### config.mk
export PLATFORM = asap7
export DESIGN_NAME = ad80305_rx_if_ddr_lvcmos_deframer_flat
export DESIGN_NICKNAME = d
export VERILOG_FILES = /design/src/rtl/ad80305_rx_if_ddr_lvcmos_deframer_if.sv /design/src/rtl/ad80305_rx_if_ddr_lvcmos_deframer.sv /design/src/flat_wrapper.sv
export SDC_FILE = /design/constraint.sdc
export NUM_CORES = 1
export LEC_CHECK = 0
export BUFFER_PORTS_ARGS = -buffer_cell BUFx2_ASAP7_75t_R
export CAP_MARGIN = 10
export CORE_MARGIN = 1
export CORE_UTILIZATION = 30
export CORNER = WC
export DETAILED_ROUTE_END_ITERATION = 6
export PLACE_DENSITY = 0.46
export SYNTH_ARGS = -nofsm -noshare
export SYNTH_HDL_FRONTEND = slang
export SYNTH_SLANG_ARGS = --single-unit
### constraint.sdc
# times in ps, capacitances in fF
create_clock -name i_fpga_clk -period 1082 [get_ports i_fpga_clk]
set_input_delay 324.6 -clock i_fpga_clk [delete_from_list [all_inputs] [get_ports i_fpga_clk]]
set_output_delay 324.6 -clock i_fpga_clk [all_outputs]
set_load 5 [all_outputs]
### src/rtl/ad80305_rx_if_ddr_lvcmos_deframer_if.sv
// Bus bundle between the IDDR capture stage and the AD80305 RX deframer.
// The master side drives the captured words/frame bits; the deframer (slave) drives samples and status.
interface ad80305_rx_if_ddr_lvcmos_deframer_if #(
    parameter int DW = 12
);
    logic [DW-1:0] i_rx_data_h;
    logic [DW-1:0] i_rx_data_l;
    logic          i_rx_frame_h;
    logic          i_rx_frame_l;
    logic          i_err_clr;
    logic [DW-1:0] o_rx_idata;
    logic [DW-1:0] o_rx_qdata;
    logic          o_rx_iqdata_fp;
    logic          o_lock;
    logic          o_align_shift;
    logic [15:0]   o_frame_err_cnt;

    modport master (
        output i_rx_data_h, i_rx_data_l, i_rx_frame_h, i_rx_frame_l, i_err_clr,
        input  o_rx_idata, o_rx_qdata, o_rx_iqdata_fp, o_lock, o_align_shift, o_frame_err_cnt
    );

    modport slave (
        input  i_rx_data_h, i_rx_data_l, i_rx_frame_h, i_rx_frame_l, i_err_clr,
        output o_rx_idata, o_rx_qdata, o_rx_iqdata_fp, o_lock, o_align_shift, o_frame_err_cnt
    );
endinterface

### src/rtl/ad80305_rx_if_ddr_lvcmos_deframer.sv
// AD80305 DDR LVCMOS RX deframer: locks to RX_FRAME (NORMAL/SHIFTED) and emits one I/Q pair per clock.
// Latency 2 clocks input to sample; no backpressure, the consumer must take every strobed sample.
module ad80305_rx_if_ddr_lvcmos_deframer #(
    parameter int DW         = 12,
    parameter int LOCK_CNT   = 8,
    parameter int UNLOCK_CNT = 4,
    parameter int SWAP_IQ    = 0
) (
    input  logic                                   i_fpga_clk,
    input  logic                                   i_fpga_rst,
    ad80305_rx_if_ddr_lvcmos_deframer_if.slave     rx
);
    typedef enum logic [1:0] {SEARCH, CHECK, LOCKED} state_t;

    localparam logic [7:0] LOCK_THR   = 8'(LOCK_CNT);
    localparam logic [7:0] UNLOCK_THR = 8'(UNLOCK_CNT);
    localparam bit         SWAP       = (SWAP_IQ != 0);

    logic [DW-1:0] r_h, r_l, r_l_d;
    logic          r_fh, r_fl;

    state_t        state, state_n;
    logic [7:0]    good_cnt, good_n;
    logic [7:0]    bad_cnt, bad_n;
    logic          r_mode, mode_n;
    logic          load, err_inc;

    logic [DW-1:0] idata_q, qdata_q;
    logic          fp_q;
    logic [15:0]   err_q;

    always_ff @(posedge i_fpga_clk) begin
        if (i_fpga_rst) begin
            r_h   <= '0;
            r_l   <= '0;
            r_l_d <= '0;
            r_fh  <= 1'b0;
            r_fl  <= 1'b0;
        end else begin
            r_h   <= rx.i_rx_data_h;
            r_l   <= rx.i_rx_data_l;
            r_l_d <= r_l;
            r_fh  <= rx.i_rx_frame_h;
            r_fl  <= rx.i_rx_frame_l;
        end
    end

    // Only 10 and 01 are legal; the low bit alone then names the mode (1 = SHIFTED).
    logic p_valid, p_mode, p_match;
    assign p_valid = r_fh ^ r_fl;
    assign p_mode  = r_fl;
    assign p_match = p_valid && (p_mode == r_mode);

    always_ff @(posedge i_fpga_clk) begin
        if (i_fpga_rst) begin
            state    <= SEARCH;
            good_cnt <= '0;
            bad_cnt  <= '0;
            r_mode   <= 1'b0;
        end else begin
            state    <= state_n;
            good_cnt <= good_n;
            bad_cnt  <= bad_n;
            r_mode   <= mode_n;
        end
    end

    always_comb begin
        state_n = state;
        good_n  = good_cnt;
        bad_n   = bad_cnt;
        mode_n  = r_mode;
        load    = 1'b0;
        err_inc = 1'b0;
        case (state)
            SEARCH: begin
                if (p_valid) begin
                    mode_n = p_mode;
                    good_n = 8'd1;
                    if (LOCK_THR == 8'd1) begin
                        state_n = LOCKED;
                        bad_n   = '0;
                    end else begin
                        state_n = CHECK;
                    end
                end
            end
            CHECK: begin
                if (p_match) begin
                    good_n = good_cnt + 8'd1;
                    if ((good_cnt + 8'd1) == LOCK_THR) begin
                        state_n = LOCKED;
                        bad_n   = '0;
                    end
                end else if (p_valid) begin
                    mode_n = p_mode;
                    good_n = 8'd1;
                end else begin
                    state_n = SEARCH;
                    good_n  = '0;
                end
            end
            LOCKED: begin
                if (p_match) begin
                    bad_n = '0;
                    load  = 1'b1;
                end else begin
                    // The opposite valid mode is an error too: realignment only through SEARCH.
                    err_inc = 1'b1;
                    bad_n   = bad_cnt + 8'd1;
                    if ((bad_cnt + 8'd1) == UNLOCK_THR) begin
                        state_n = SEARCH;
                        good_n  = '0;
                        bad_n   = '0;
                    end
                end
            end
            default: begin
                state_n = SEARCH;
                good_n  = '0;
                bad_n   = '0;
            end
        endcase
    end

    // SHIFTED pairs the previous falling-edge word with the current rising-edge word.
    logic [DW-1:0] s_i, s_q;
    assign s_i = r_mode ? r_l_d : r_h;
    assign s_q = r_mode ? r_h   : r_l;

    always_ff @(posedge i_fpga_clk) begin
        if (i_fpga_rst) begin
            idata_q <= '0;
            qdata_q <= '0;
            fp_q    <= 1'b0;
            err_q   <= '0;
        end else begin
            fp_q <= load;
            if (load) begin
                idata_q <= SWAP ? s_q : s_i;
                qdata_q <= SWAP ? s_i : s_q;
            end
            if (rx.i_err_clr) begin
                err_q <= '0;
            end else if (err_inc && (err_q != 16'hFFFF)) begin
                err_q <= err_q + 16'd1;
            end
        end
    end

    assign rx.o_rx_idata      = idata_q;
    assign rx.o_rx_qdata      = qdata_q;
    assign rx.o_rx_iqdata_fp  = fp_q;
    assign rx.o_lock          = (state == LOCKED);
    assign rx.o_align_shift   = r_mode;
    assign rx.o_frame_err_cnt = err_q;
endmodule

### src/flat_wrapper.sv
// flat-port wrapper written by rule: the top's interface ports become plain ports
module ad80305_rx_if_ddr_lvcmos_deframer_flat 
#(
    parameter int DW         = 12,
    parameter int LOCK_CNT   = 8,
    parameter int UNLOCK_CNT = 4,
    parameter int SWAP_IQ    = 0
)
  (i_fpga_clk, i_fpga_rst, rx_i_rx_data_h, rx_i_rx_data_l, rx_i_rx_frame_h, rx_i_rx_frame_l, rx_i_err_clr, rx_o_rx_idata, rx_o_rx_qdata, rx_o_rx_iqdata_fp, rx_o_lock, rx_o_align_shift, rx_o_frame_err_cnt);
  ad80305_rx_if_ddr_lvcmos_deframer_if #(.DW(DW)) rx_i ();
  input  logic i_fpga_clk;
  input  logic i_fpga_rst;
  input wire logic [$bits(rx_i.i_rx_data_h)-1:0] rx_i_rx_data_h;
  input wire logic [$bits(rx_i.i_rx_data_l)-1:0] rx_i_rx_data_l;
  input wire logic [$bits(rx_i.i_rx_frame_h)-1:0] rx_i_rx_frame_h;
  input wire logic [$bits(rx_i.i_rx_frame_l)-1:0] rx_i_rx_frame_l;
  input wire logic [$bits(rx_i.i_err_clr)-1:0] rx_i_err_clr;
  output wire logic [$bits(rx_i.o_rx_idata)-1:0] rx_o_rx_idata;
  output wire logic [$bits(rx_i.o_rx_qdata)-1:0] rx_o_rx_qdata;
  output wire logic [$bits(rx_i.o_rx_iqdata_fp)-1:0] rx_o_rx_iqdata_fp;
  output wire logic [$bits(rx_i.o_lock)-1:0] rx_o_lock;
  output wire logic [$bits(rx_i.o_align_shift)-1:0] rx_o_align_shift;
  output wire logic [$bits(rx_i.o_frame_err_cnt)-1:0] rx_o_frame_err_cnt;
  assign rx_i.i_rx_data_h = rx_i_rx_data_h;
  assign rx_i.i_rx_data_l = rx_i_rx_data_l;
  assign rx_i.i_rx_frame_h = rx_i_rx_frame_h;
  assign rx_i.i_rx_frame_l = rx_i_rx_frame_l;
  assign rx_i.i_err_clr = rx_i_err_clr;
  assign rx_o_rx_idata = rx_i.o_rx_idata;
  assign rx_o_rx_qdata = rx_i.o_rx_qdata;
  assign rx_o_rx_iqdata_fp = rx_i.o_rx_iqdata_fp;
  assign rx_o_lock = rx_i.o_lock;
  assign rx_o_align_shift = rx_i.o_align_shift;
  assign rx_o_frame_err_cnt = rx_i.o_frame_err_cnt;
  ad80305_rx_if_ddr_lvcmos_deframer #(.DW(DW), .LOCK_CNT(LOCK_CNT), .UNLOCK_CNT(UNLOCK_CNT), .SWAP_IQ(SWAP_IQ)) u_core (.i_fpga_clk(i_fpga_clk), .i_fpga_rst(i_fpga_rst), .rx(rx_i));
endmodule
Yosys cells after proc, flatten, opt, wreduce, memory -nomap -nowiden
Index checks and enable logic that the tools add are counted.
- add/sub/neg operators: 3
- eq/ne operators: 14
- multiplexer cells: 27
- bitwise logic cells: 2
- reduce and logical (&&, ||, !) cells: 9
- operators with widths (kind ; count):
    $mux 8 ; 8
    $pmux 8 s3 ; 2
    $mux 12 ; 2
    $add 16x1->16 const B ; 1
    $add 8x1->8 const B ; 2
    $ne 16x16->1 const B ; 1
    $mux 2 ; 6
    $eq 8x3->1 const B ; 1
    $eq 8x4->1 const B ; 1
    $ne 2x1->1 const B ; 4
    $mux 1 ; 7
    $ne 3x3->1 const B ; 2
    $pmux 2 s3 ; 1
    $reduce_and 3->1 ; 2
    $reduce_and 5->1 ; 1
    $ne 2x2->1 const B ; 2
    $eq 2x1->1 const B ; 1
    $eq 2x2->1 const B ; 1
    $logic_and 1x1->1 ; 2
    $logic_not 2->1 ; 1
    $pmux 1 s2 ; 1
    $reduce_and 2->1 ; 1
    $reduce_bool 2->1 ; 1
    $reduce_or 2->1 ; 1
    3 further kinds ; 3
- bits in registers: 98
- bits of input ports: 29
- output and inout bits: 43
- word-level logic and storage cells: 68

Longest topological paths before layout
Gate-level depths: netlist of the first run.
- word-level depth: 5
- depth in mapped cells: 9
- gate-level depth less buffers: 7

Worst setup path before layout of the first run
No wires, ideal clock.
- kind: input to register
- from: input i_fpga_rst
- to: register u_core.bad_cnt[0]
- setup time: 28.3 ps
- data arrival time: 534.0 ps
- data required time: 1053.7 ps
- path slack: 519.7 ps
- cell stages on the path: 5
- buffers on the path: 3
- path through: BUFx3 > INVx1 > BUFx2 > BUFx2 > OA21x2
- RTL lines (item ; line ; RTL):
    from (decl) ; flat_wrapper.sv:12 ; input logic i_fpga_rst;
    to (signal assigned) ; ad80305_rx_if_ddr_lvcmos_deframer.sv:63 ; bad_cnt <= bad_n;
    to (decl) ; ad80305_rx_if_ddr_lvcmos_deframer.sv:24 ; logic [7:0] bad_cnt, bad_n;
No word-level cell between the ends.

Worst setup path in the final report of the first run
- from: register u_core.r_mode, in the netlist u_core.rx.o_align_shift
- to: output rx_o_align_shift
- RTL lines (item ; line ; RTL):
    from (decl) ; ad80305_rx_if_ddr_lvcmos_deframer.sv:25 ; logic r_mode, mode_n;
    from (signal assigned) ; ad80305_rx_if_ddr_lvcmos_deframer.sv:64 ; r_mode <= mode_n;
    to (decl) ; flat_wrapper.sv:22 ; output wire logic [$bits(rx_i.o_align_shift)-1:0] rx_o_align_shift;
No word-level cell between the ends.

==> results of run 1 <==
## cells in the mapped netlist, drive strengths merged, types with 5 or more instances
library cell / n / area, sq um
AND2: 38 / 3.32
AND3: 13 / 1.14
AND4: 5 / 0.510
AO21: 19 / 1.66
AOI21: 8 / 0.933
BUF: 52 / 3.95
DFFHQN: 98 / 28.6
INV: 62 / 2.76
NAND2: 44 / 3.85
NOR2: 21 / 1.90
OA21: 6 / 0.612
OA211: 29 / 3.38
OAI21: 32 / 3.73
OR2: 28 / 2.48
OR3: 19 / 1.66
OR4: 9 / 0.933
XNOR2: 5 / 0.802
## sequential cells by signal, indices dropped and copies added, names as in the netlist, 2 cells and up
name	count
u_core.bad_cnt	8
u_core.good_cnt	8
u_core.r_h	12
u_core.r_l	12
u_core.r_l_d	12
u_core.rx.o_frame_err_cnt	16
u_core.rx.o_rx_idata	12
u_core.rx.o_rx_qdata	12
u_core.state	2
## per-layer routing
metal | share of wire [%] | global-route usage [%] | vias up
M4 | 5.2 | 1.34 | 55
M3 | 44 | 8.97 | 160
M5 | 4.6 | 2.49 | 0
M6 | 0 | 0 | 0
M1 | - | - | 1674
M2 | 46 | 12.2 | 2087
M7 | 0 | 0 | -
## power by group
part | switching (mW) | total [mW] | leakage [nW] | internal, mW
clock network | 0.0290 | 0.0584 | 42.1 | 0.0294
registers | 0.00190 | 0.0873 | 259 | 0.0852
logic | 0.00500 | 0.0104 | 652 | 0.00477
## placed cells by master (no fill, tap or decap), drive strengths merged, types with 13 or more instances in the layout
master	n
INV	65
AO21	19
BUF	86
OR2	28
OAI21	32
NAND2	44
DFFHQN	98
AND2	38
AND3	13
NOR2	21
OA211	29
OR3	19
## layout make-up
class | instances | area [sq um] | area share (%)
multi-input combinational | 289 | 28.7 | 40.6
sequential | 98 | 28.6 | 40.4
clock inverter | 3 | 0.277 | 0.392
inverter | 62 | 2.77 | 3.92
tap | 106 | 3.09 | 4.37
timing repair buffer | 73 | 5.32 | 7.53
clock buffer | 13 | 1.97 | 2.78
## critical path: stages (launching register included)
cell,delay [ps]
DFFHQNx2_ASAP7_75t_R,175
INVx2_ASAP7_75t_R,149
BUFx2_ASAP7_75t_R,84
## worst max path at each step
stage	startpoint	end	slack (ps)	cells past startpoint
2_1_floorplan	i_fpga_rst	u_core.bad_cnt[0]$_SDFFE_PP0P_	520	5
3_3_place_gp	i_fpga_rst	u_core.bad_cnt[3]$_SDFFE_PP0P_	260	5
3_5_place_dp	i_fpga_rst	u_core.bad_cnt[3]$_SDFFE_PP0P_	256	5
4_1_cts	u_core.rx.o_align_shift$_SDFFE_PP0P_	rx_o_align_shift	236	2
5_1_grt	u_core.rx.o_align_shift$_SDFFE_PP0P_	rx_o_align_shift	219	2
6_report	u_core.rx.o_align_shift$_SDFFE_PP0P_	rx_o_align_shift	246	2
## cell families (layout without fill, tap and decap cells)
group                     count (synthesis)  in the layout  synth area share [%]
AOI/OAI and AO/OA                       102            102                  17.9
xor gates and xnor gates                  5              5                  1.25
buffers and inverters                   114            151                  10.5
DFF                                      98             98                  44.7
and+or+nand+nor                         182            182                  25.7
==> summary.md, run 1 <==
• **kind of path behind the tightest hold check** reg -> reg
• **non-filler cells, final** 644
• **Worst EP arrival** 512 ps
• **Total GRT Usage** 5.07%
• **number of cells after detailed placement** 628
• **clock latency of the later-clocked register in the worst-skew pair** 97 ps
• **power per cell area** 2210 mW/mm^2
• **height of the chip** 16.6 microns
• **startpoint kind of the worst setup timing path** flop
• **worst hold stages** 1
• **Clk Tree Root Cell** BUFx4_ASAP7_75t_R
• **fraction of the core area covered by cells at the end of the flow** 34.0%
• **antenna diode count** 0
• **number of max-slew violations in the final report** 0
• **Post-CTS Hold Fix Bufs** 0
• **maximum number of pins on one net before global-route repair** 35
• **CTS Buffer Depth** 2
• **post-placement cell area** 68.5 sq um
• **Worst VDD drop** 558 uV
• **routed wire length on M4** 59 microns
• **TritonCTS Buffers** 9
• **MaxCap Viol Count** 0
• **via count of the first global-routing pass** 3,752
• **number of levels in the clock H-tree** 3
• **final setup TNS** 0 ps
• **Synth Net Count** 530
• **total number of nets in the final design** 562
• **sequential-to-total area share from yosys stat** 44.7%
• **final antenna-violating net count** 0
• **Buffers on Ports** 71
• **number of top-level pins** 72
• **detailed-route vias per instance** 6.17
• **reg-to-reg slack, setup** 341 ps
• **relative slew slack** 25.5%
• **DIE AREA** 276 sq um
• **final routed wire length divided by cell count** 1.75 microns
• **number of cells produced by synthesis** 501
• **share of post-route cells with drive strength above 1** 38.1%
• **path depth of the worst reg2reg path** 5
• **1st-pass router iterations** 3
• **Final min period** 836 ps
• **M2 Wirelength** 516 microns
• **Synth Register Bits** 98
• **number of warnings reported in the yosys synthesis log** 1
• **die span in x** 16.6 microns
• **most used flip-flop cell after synthesis** DFFHQNx1_ASAP7_75t_R
• **finished layout cell area** 70.7 sq um
• **half-perimeter wire length after detailed placement** 803 microns
• **Least-Margin Pin Slew** 238 ps
• **period utilization** 77.3%
• **run status** completed
• **clock sink count** 98
• **Iteration-0 DRC Markers** 111
• **kind of capture point of the worst setup path** output pin
• **origin of the critical flop-to-flop path** u_core.rx.o_align_shift$_SDFFE_PP0P_
• **Worst Slack Setup Final** 246 ps
• **Required @ worst endpoint** 757 ps
• **final setup violating endpoints** 0
• **Vias** 3,976
• **leakage power of the design** 953 nW
• **Critical Setup Path Class** reg -> out
• **CTS tree** done
• **upper clock frequency limit** 1200 MHz
• **worst clock skew** 8.19 ps
• **CTS resizes** 0
• **Final GP Congestion** 0.527
• **Min Hold Slack** 83.9 ps
• **largest fanout of any net on the critical path** 32
• **hold path start** u_core.r_l[1]$_SDFF_PP0_
• **Placement Rows** 53
• **post-detailed-routing wire length** 1130 microns
• **endpoint with the worst hold slack** u_core.r_l_d[1]$_SDFF_PP0_
• **number of filler cells placed in the layout** 988
• **hold violation count in the final report** 0
• **netlist area before placement** 63.9 sq um
• **syn_area_per_cell** 0.128 sq um
• **global-route wire length before repair** 1820 microns
• **RSZ-0062 raised after global routing** false
• **total design power** 0.156 mW
• **DRC Markers** 0
• **total congestion overflow after global routing** 0
• **Detail Route M3 WL** 500 microns
• **Floorplan Core Area** 208 sq um
• **endpoint of the worst-slack reg-to-reg timing path** u_core.rx.o_rx_qdata[9]$_SDFFE_PP0P_
• **pre-CTS setup slack** 256 ps
• **Reg clk slew, reported paths** 43 ps
• **distinct cell type count after synthesis** 31
• **Post-CTS Repair Setup Buffers** 0
• **Initial Utilization** 30.8%
• **Synth async-reset ratio** 0%
• **area growth from synthesis to layout** 10.6%
Power figures use the tool's default switching activity.
==> inputs of run 2 (changes only) <==
--- a/config.mk
+++ b/config.mk
@@ -5,6 +5,7 @@
 export SDC_FILE = /design/constraint.sdc
 export NUM_CORES = 1
 export LEC_CHECK = 0
+export ABC_AREA = 1
 export BUFFER_PORTS_ARGS = -buffer_cell BUFx2_ASAP7_75t_R
 export CAP_MARGIN = 10
 export CORE_MARGIN = 1
==> constraint.sdc (replaced) <==
# times in ps, capacitances in fF
create_clock -name i_fpga_clk -period 820 [get_ports i_fpga_clk]
set_input_delay 246 -clock i_fpga_clk [delete_from_list [all_inputs] [get_ports i_fpga_clk]]
set_output_delay 246 -clock i_fpga_clk [all_outputs]
set_load 5 [all_outputs]
==> summary.md, run 2 <==
• **run status** completed
• **CTS resizes** 0
• **post-placement cell area** 76.6 sq um
• **number of top-level pins** 72
• **Initial Utilization** 30.8%
• **leading area contributor after synthesis** DFFHQNx1_ASAP7_75t_R
• **Required @ worst endpoint** 574 ps
• **netlist area before placement** 71.7 sq um
• **most frequent standard cell in the layout excluding fill and tap cells** DFFHQNx1_ASAP7_75t_R
• **kind of path behind the tightest hold check** reg -> reg
• **Worst EP arrival** 381 ps
• **Critical Setup Path Class** reg -> out
• **Worst VDD drop** 793 uV
• **Final GP Congestion** 0.510
• **leakage power of the design** 956 nW
• **detailed-route vias per instance** 5.82
• **period utilization** 76.5%
• **sequential-to-total area share from yosys stat** 39.9%
• **most used flip-flop cell after synthesis** DFFHQNx1_ASAP7_75t_R
• **final antenna-violating net count** 0
• **Vias** 4,224
• **via count of the first global-routing pass** 4,250
• **1st-pass router iterations** 3
• **syn_area_per_cell** 0.126 sq um
• **kind of capture point of the worst setup path** output pin
• **clock latency of the later-clocked register in the worst-skew pair** 97 ps
• **Reg clk slew, reported paths** 45 ps
• **Synth Net Count** 598
• **Least-Margin Pin Slew** 274 ps
• **number of levels in the clock H-tree** 3
• **Critical Path Source** u_core.rx.o_align_shift$_SDFFE_PP0P_
• **number of filler cells placed in the layout** 1,134
• **final routed wire length divided by cell count** 1.69 microns
• **upper clock frequency limit** 1600 MHz
• **fraction of the core area covered by cells at the end of the flow** 33.6%
• **Synth async-reset ratio** 0%
• **hold violation count in the final report** 0
• **final setup TNS** 0 ps
• **number of warnings reported in the yosys synthesis log** 1
• **area growth from synthesis to layout** 9.07%
• **reg-to-reg slack, setup** 299 ps
• **worst clock skew** 7.21 ps
• **post-detailed-routing wire length** 1230 microns
• **final setup violating endpoints** 0
• **Clk Tree Root Cell** BUFx4_ASAP7_75t_R
• **most frequently used cell type in the post-synthesis netlist** DFFHQNx1_ASAP7_75t_R
• **top library cells by usage in the layout, fill and taps aside** 97 x DFFHQNx1_ASAP7_75t_R, 81 x INVx1_ASAP7_75t_R, 76 x BUFx2_ASAP7_75t_R
• **number of cells after detailed placement** 711
• **Placement Rows** 56
• **height of the chip** 17.5 microns
• **Post-CTS Hold Fix Bufs** 0
• **Total GRT Usage** 5.12%
• **total number of nets in the final design** 639
• **startpoint kind of the worst setup timing path** flop
• **DIE AREA** 305 sq um
• **non-filler cells, final** 726
• **number of max-slew violations in the final report** 0
• **half-perimeter wire length after detailed placement** 916 microns
• **Post-CTS Repair Setup Buffers** 0
• **Synth Register Bits** 98
• **Floorplan Core Area** 233 sq um
• **clock sink count** 98
• **register area** 28.6 sq um
• **CTS Buffer Depth** 2
• **path depth of the worst reg2reg path** 8
• **CTS tree** done
• **top area cells in the synthesized netlist** DFFHQNx1_ASAP7_75t_R 40%, NAND2x1_ASAP7_75t_R 8.3%, NOR2x1_ASAP7_75t_R 6.5%
• **global-route wire length before repair** 2020 microns
• **endpoint of the worst-slack reg-to-reg timing path** u_core.rx.o_rx_idata[3]$_SDFFE_PP0P_
• **DRC Markers** 0
• **MaxCap Viol Count** 0
• **largest fanout of any net on the critical path** 26
• **total congestion overflow after global routing** 0
• **Iteration-0 DRC Markers** 77
• **area occupied by multi-input gates** 35.1 sq um
• **RSZ-0062 raised after global routing** false
• **number of cells produced by synthesis** 569
• **TritonCTS Buffers** 9
• **Final min period** 627 ps
• **origin of the critical flop-to-flop path** u_core.r_fh$_SDFF_PP0_
• **maximum number of pins on one net before global-route repair** 53
• **CP Capture Point** rx_o_align_shift
• **Buffers on Ports** 71
• **most used standard cells in the synthesized netlist** 98 x DFFHQNx1_ASAP7_75t_R, 82 x INVx1_ASAP7_75t_R, 68 x NAND2x1_ASAP7_75t_R
• **antenna diode count** 0
• **distinct cell type count after synthesis** 31
• **share of post-route cells with drive strength above 1** 36.8%
• **finished layout cell area** 78.2 sq um
• **relative slew slack** 14.4%
• **area share of the largest cell type after synthesis** 39.9%
• **power per cell area** 2570 mW/mm^2
• **die span in x** 17.5 microns
• **flip-flop count of the largest register after layout** 16
run 2: how the worst min path moves through the flow:
stage	startpoint	end	slack (ps)	depth (start not counted)
after global placement	u_core.rx.o_frame_err_cnt[14]$_SDFFE_PP0P_	u_core.rx.o_frame_err_cnt[14]$_SDFFE_PP0P_	79	1
after global routing	u_core.r_l[1]$_SDFF_PP0_	u_core.r_l_d[1]$_SDFF_PP0_	78	1
after CTS	u_core.r_l[1]$_SDFF_PP0_	u_core.r_l_d[1]$_SDFF_PP0_	73	1
after floorplan	u_core.rx.o_frame_err_cnt[14]$_SDFFE_PP0P_	u_core.rx.o_frame_err_cnt[14]$_SDFFE_PP0P_	76	1
final	u_core.r_l[1]$_SDFF_PP0_	u_core.r_l_d[1]$_SDFF_PP0_	74	1
after detailed placement	u_core.r_l[4]$_SDFF_PP0_	u_core.r_l_d[4]$_SDFF_PP0_	79	1
run 2: stage by stage:
stage	hold WS (ps)	setup slack, ps	total power, mW
2_1_floorplan	75.8	319	0.142
3_3_place_gp	79.2	256	0.145
3_5_place_dp	78.6	249	0.145
4_1_cts	73.4	185	0.204
5_1_grt	77.7	168	0.208
6_report	74.0	193	0.201
run 2: cell families after synthesis:
kind of cell	after synthesis	share of synthesized area, %
simple gates	201	27.7
flops	98	39.9
xor+xnor	11	2.48
compound gates	122	18.7
buf+inv	137	11.2
run 2: layout make-up:
class | count | area share, %
clock buffers | 10 | 1.44
repair buffers | 77 | 7.20
clock inverters | 5 | 0.597
multi-input cells | 334 | 44.8
well taps | 112 | 4.18
flip-flops and latches | 98 | 36.6
inverters | 90 | 5.20
run 2: critical path, cell delays in order, from the launching register on:
cell                  delay, ps
DFFHQNx2_ASAP7_75t_R         95
BUFx2_ASAP7_75t_R           106
INVx2_ASAP7_75t_R            30
BUFx2_ASAP7_75t_R            49
run 2: per-layer routing:
layer / wire length [microns] / up-vias / track usage (%)
M7: 0 / - / 0
M4: 77 / 33 / 2.14
M5: 40 / 0 / 1.36
M2: 540 / 2249 / 11.5
M1: - / 1831 / -
M3: 567 / 111 / 10.0
M6: 0 / 0 / 0
run 2: power breakdown:
part,switching [mW],internal (mW),leakage (nW)
clock,0.0384,0.0224,26.9
sequential,0.00199,0.114,259
combinational,0.0139,0.00984,671
==> inputs of run 3 (changes only) <==
--- a/config.mk
+++ b/config.mk
@@ -12,7 +12,7 @@
 export CORE_UTILIZATION = 30
 export CORNER = WC
 export DETAILED_ROUTE_END_ITERATION = 6
-export PLACE_DENSITY = 0.46
+export PLACE_DENSITY = 0.47
 export SYNTH_ARGS = -nofsm -noshare
 export SYNTH_HDL_FRONTEND = slang
 export SYNTH_SLANG_ARGS = --single-unit
==> constraint.sdc (replaced) <==
# times in ps, capacitances in fF
create_clock -name i_fpga_clk -period 562 [get_ports i_fpga_clk]
set_input_delay 168.6 -clock i_fpga_clk [delete_from_list [all_inputs] [get_ports i_fpga_clk]]
set_output_delay 168.6 -clock i_fpga_clk [all_outputs]
set_load 5 [all_outputs]
==> summary.md, run 3 (synthesis gave the netlist of run 2 again) <==
• **detailed-route vias per instance** 5.90
• **Post-CTS Repair Setup Buffers** 0
• **power share of the combinational group** 11.6%
• **clock sink count** 98
• **number of levels in the clock H-tree** 3
• **kind of cell with the highest combined delay on the critical path** flip-flops
• **post-detailed-routing wire length** 1240 microns
• **DIE AREA** 305 sq um
• **number of top-level pins** 72
• **peak per-stage delay on the critical path** 127 ps
• **run status** completed
• **RSZ-0062 raised after global routing** false
• **Clk pwr share** 32.3%
• **CTS tree** done
• **leakage power of the design** 965 nW
• **number of max-slew violations in the final report** 0
• **Clk Tree Root Cell** BUFx4_ASAP7_75t_R
• **kind of path behind the tightest hold check** reg -> reg
• **Worst VDD drop** 968 uV
• **Worst EP arrival** 358 ps
• **finished layout cell area** 79.4 sq um
• **Vias** 4,296
• **global-route wire length before repair** 2050 microns
• **ordered cell list for the critical path** INVx2 > BUFx2
• **post-placement cell area** 76.8 sq um
• **Buffers on Ports** 71
• **slowest cell on the critical path** DFFHQNx2_ASAP7_75t_R
• **Total GRT Usage** 5.23%
• **Post-CTS Hold Fix Bufs** 0
• **sequential share of power** 56.1%
• **area growth from synthesis to layout** 10.7%
• **top library cells by usage in the layout, fill and taps aside** 97 x DFFHQNx1_ASAP7_75t_R, 81 x INVx1_ASAP7_75t_R, 75 x BUFx2_ASAP7_75t_R
• **power per cell area** 3800 mW/mm^2
• **die span in x** 17.5 microns
• **Floorplan Core Area** 233 sq um
• **Detail Route M3 WL** 587 microns
• **kind of capture point of the worst setup path** output pin
• **Final GP Congestion** 0.525
• **maximum number of pins on one net before global-route repair** 44
• **Final min period** 527 ps
• **CTS Buffer Depth** 2
• **Initial Utilization** 30.8%
• **1st-pass router iterations** 3
• **DRC Markers** 0
• **TritonCTS Buffers** 9
• **Required @ worst endpoint** 393 ps
• **Min Hold Slack** 73.0 ps
• **share of post-route cells with drive strength above 1** 37.0%
• **antenna diode count** 0
• **flip-flop count of the largest register after layout** 16
• **area occupied by multi-input gates** 35.1 sq um
• **Switching Fraction** 28.4%
• **height of the chip** 17.5 microns
• **number of filler cells placed in the layout** 1,118
• **final setup TNS** 0 ps
• **power dissipated by switching net loads** 0.0855 mW
• **cell internal power dissipation** 0.215 mW
• **MaxCap Viol Count** 0
• **total congestion overflow after global routing** 0
• **Placement Rows** 56
• **hold violation count in the final report** 0
• **CP Buf/Inv Count** 2
• **M2 Wirelength** 538 microns
• **clock latency of the later-clocked register in the worst-skew pair** 100 ps
• **CTS resizes** 0
• **worst clock skew** 7.49 ps
• **Least-Margin Pin Slew** 219 ps
• **Critical Setup Path Class** reg -> out
• **largest fanout of any net on the critical path** 12
• **relative slew slack** 31.7%
• **total number of nets in the final design** 640
• **final setup violating endpoints** 0
• **Iteration-0 DRC Markers** 52
• **period utilization** 93.7%
• **half-perimeter wire length after detailed placement** 929 microns
• **final antenna-violating net count** 0
• **final routed wire length divided by cell count** 1.70 microns
• **upper clock frequency limit** 1900 MHz
• **via count of the first global-routing pass** 4,271
• **startpoint kind of the worst setup timing path** flop
• **register area** 28.6 sq um
• **routed wire length on M4** 68 microns
• **most frequent standard cell in the layout excluding fill and tap cells** DFFHQNx1_ASAP7_75t_R
• **Reg clk slew, reported paths** 48 ps
run 3: cell type report:
class / instances / share of cell area, %
multi-input cells: 334 / 44.2
clock inverters: 6 / 1.87
inverters: 90 / 5.12
well taps: 112 / 4.11
clock buffers: 10 / 1.41
flip-flops and latches: 98 / 36.0
repair buffers: 78 / 7.29
run 3: routing by layer:
layer	GRT usage (%)	vias up	part of all wire (%)
M1	-	1833	-
M4	1.83	46	5.5
M5	1.80	0	3.7
M3	10.1	127	47
M2	11.9	2290	43
M7	0	-	0
M6	0	0	0
run 3: per-stage QoR:
| step | util, % | setup slack, ps | power [mW] | cells |
|---|---|---|---|---|
| final | 34.1 | 35.4 | 0.302 | 728 |
| after global placement | 33.0 | 72.9 | 0.212 | 712 |
| after detailed placement | 33.0 | 63.6 | 0.212 | 712 |
| after CTS | 34.1 | 29.7 | 0.305 | 728 |
| after global routing | 34.1 | 16.5 | 0.312 | 728 |
| after floorplan | - | 137 | 0.207 | 569 |
run 3: worst paths after layout:
check                                             from                                   endpoint  slack, ps  cells after the start
hold / removal               u_core.r_l[10]$_SDFF_PP0_                u_core.r_l_d[10]$_SDFF_PP0_         73                      1
hold reg to reg              u_core.r_l[10]$_SDFF_PP0_                u_core.r_l_d[10]$_SDFF_PP0_         73                      1
setup reg to reg              u_core.p_mode$_SDFF_PP0_  u_core.rx.o_frame_err_cnt[7]$_SDFFE_PP0P_         67                      9
setup / recovery  u_core.rx.o_align_shift$_SDFFE_PP0P_                           rx_o_align_shift         35                      2
run 3: power by group through the flow:
stage	sequential [mW]	clock, mW	combinational (mW)
after global routing	0.170	0.105	0.0374
final	0.169	0.0973	0.0351
after detailed placement	0.176	0	0.0356
after floorplan	0.175	0	0.0312
after CTS	0.169	0.101	0.0357
after global placement	0.176	0	0.0356
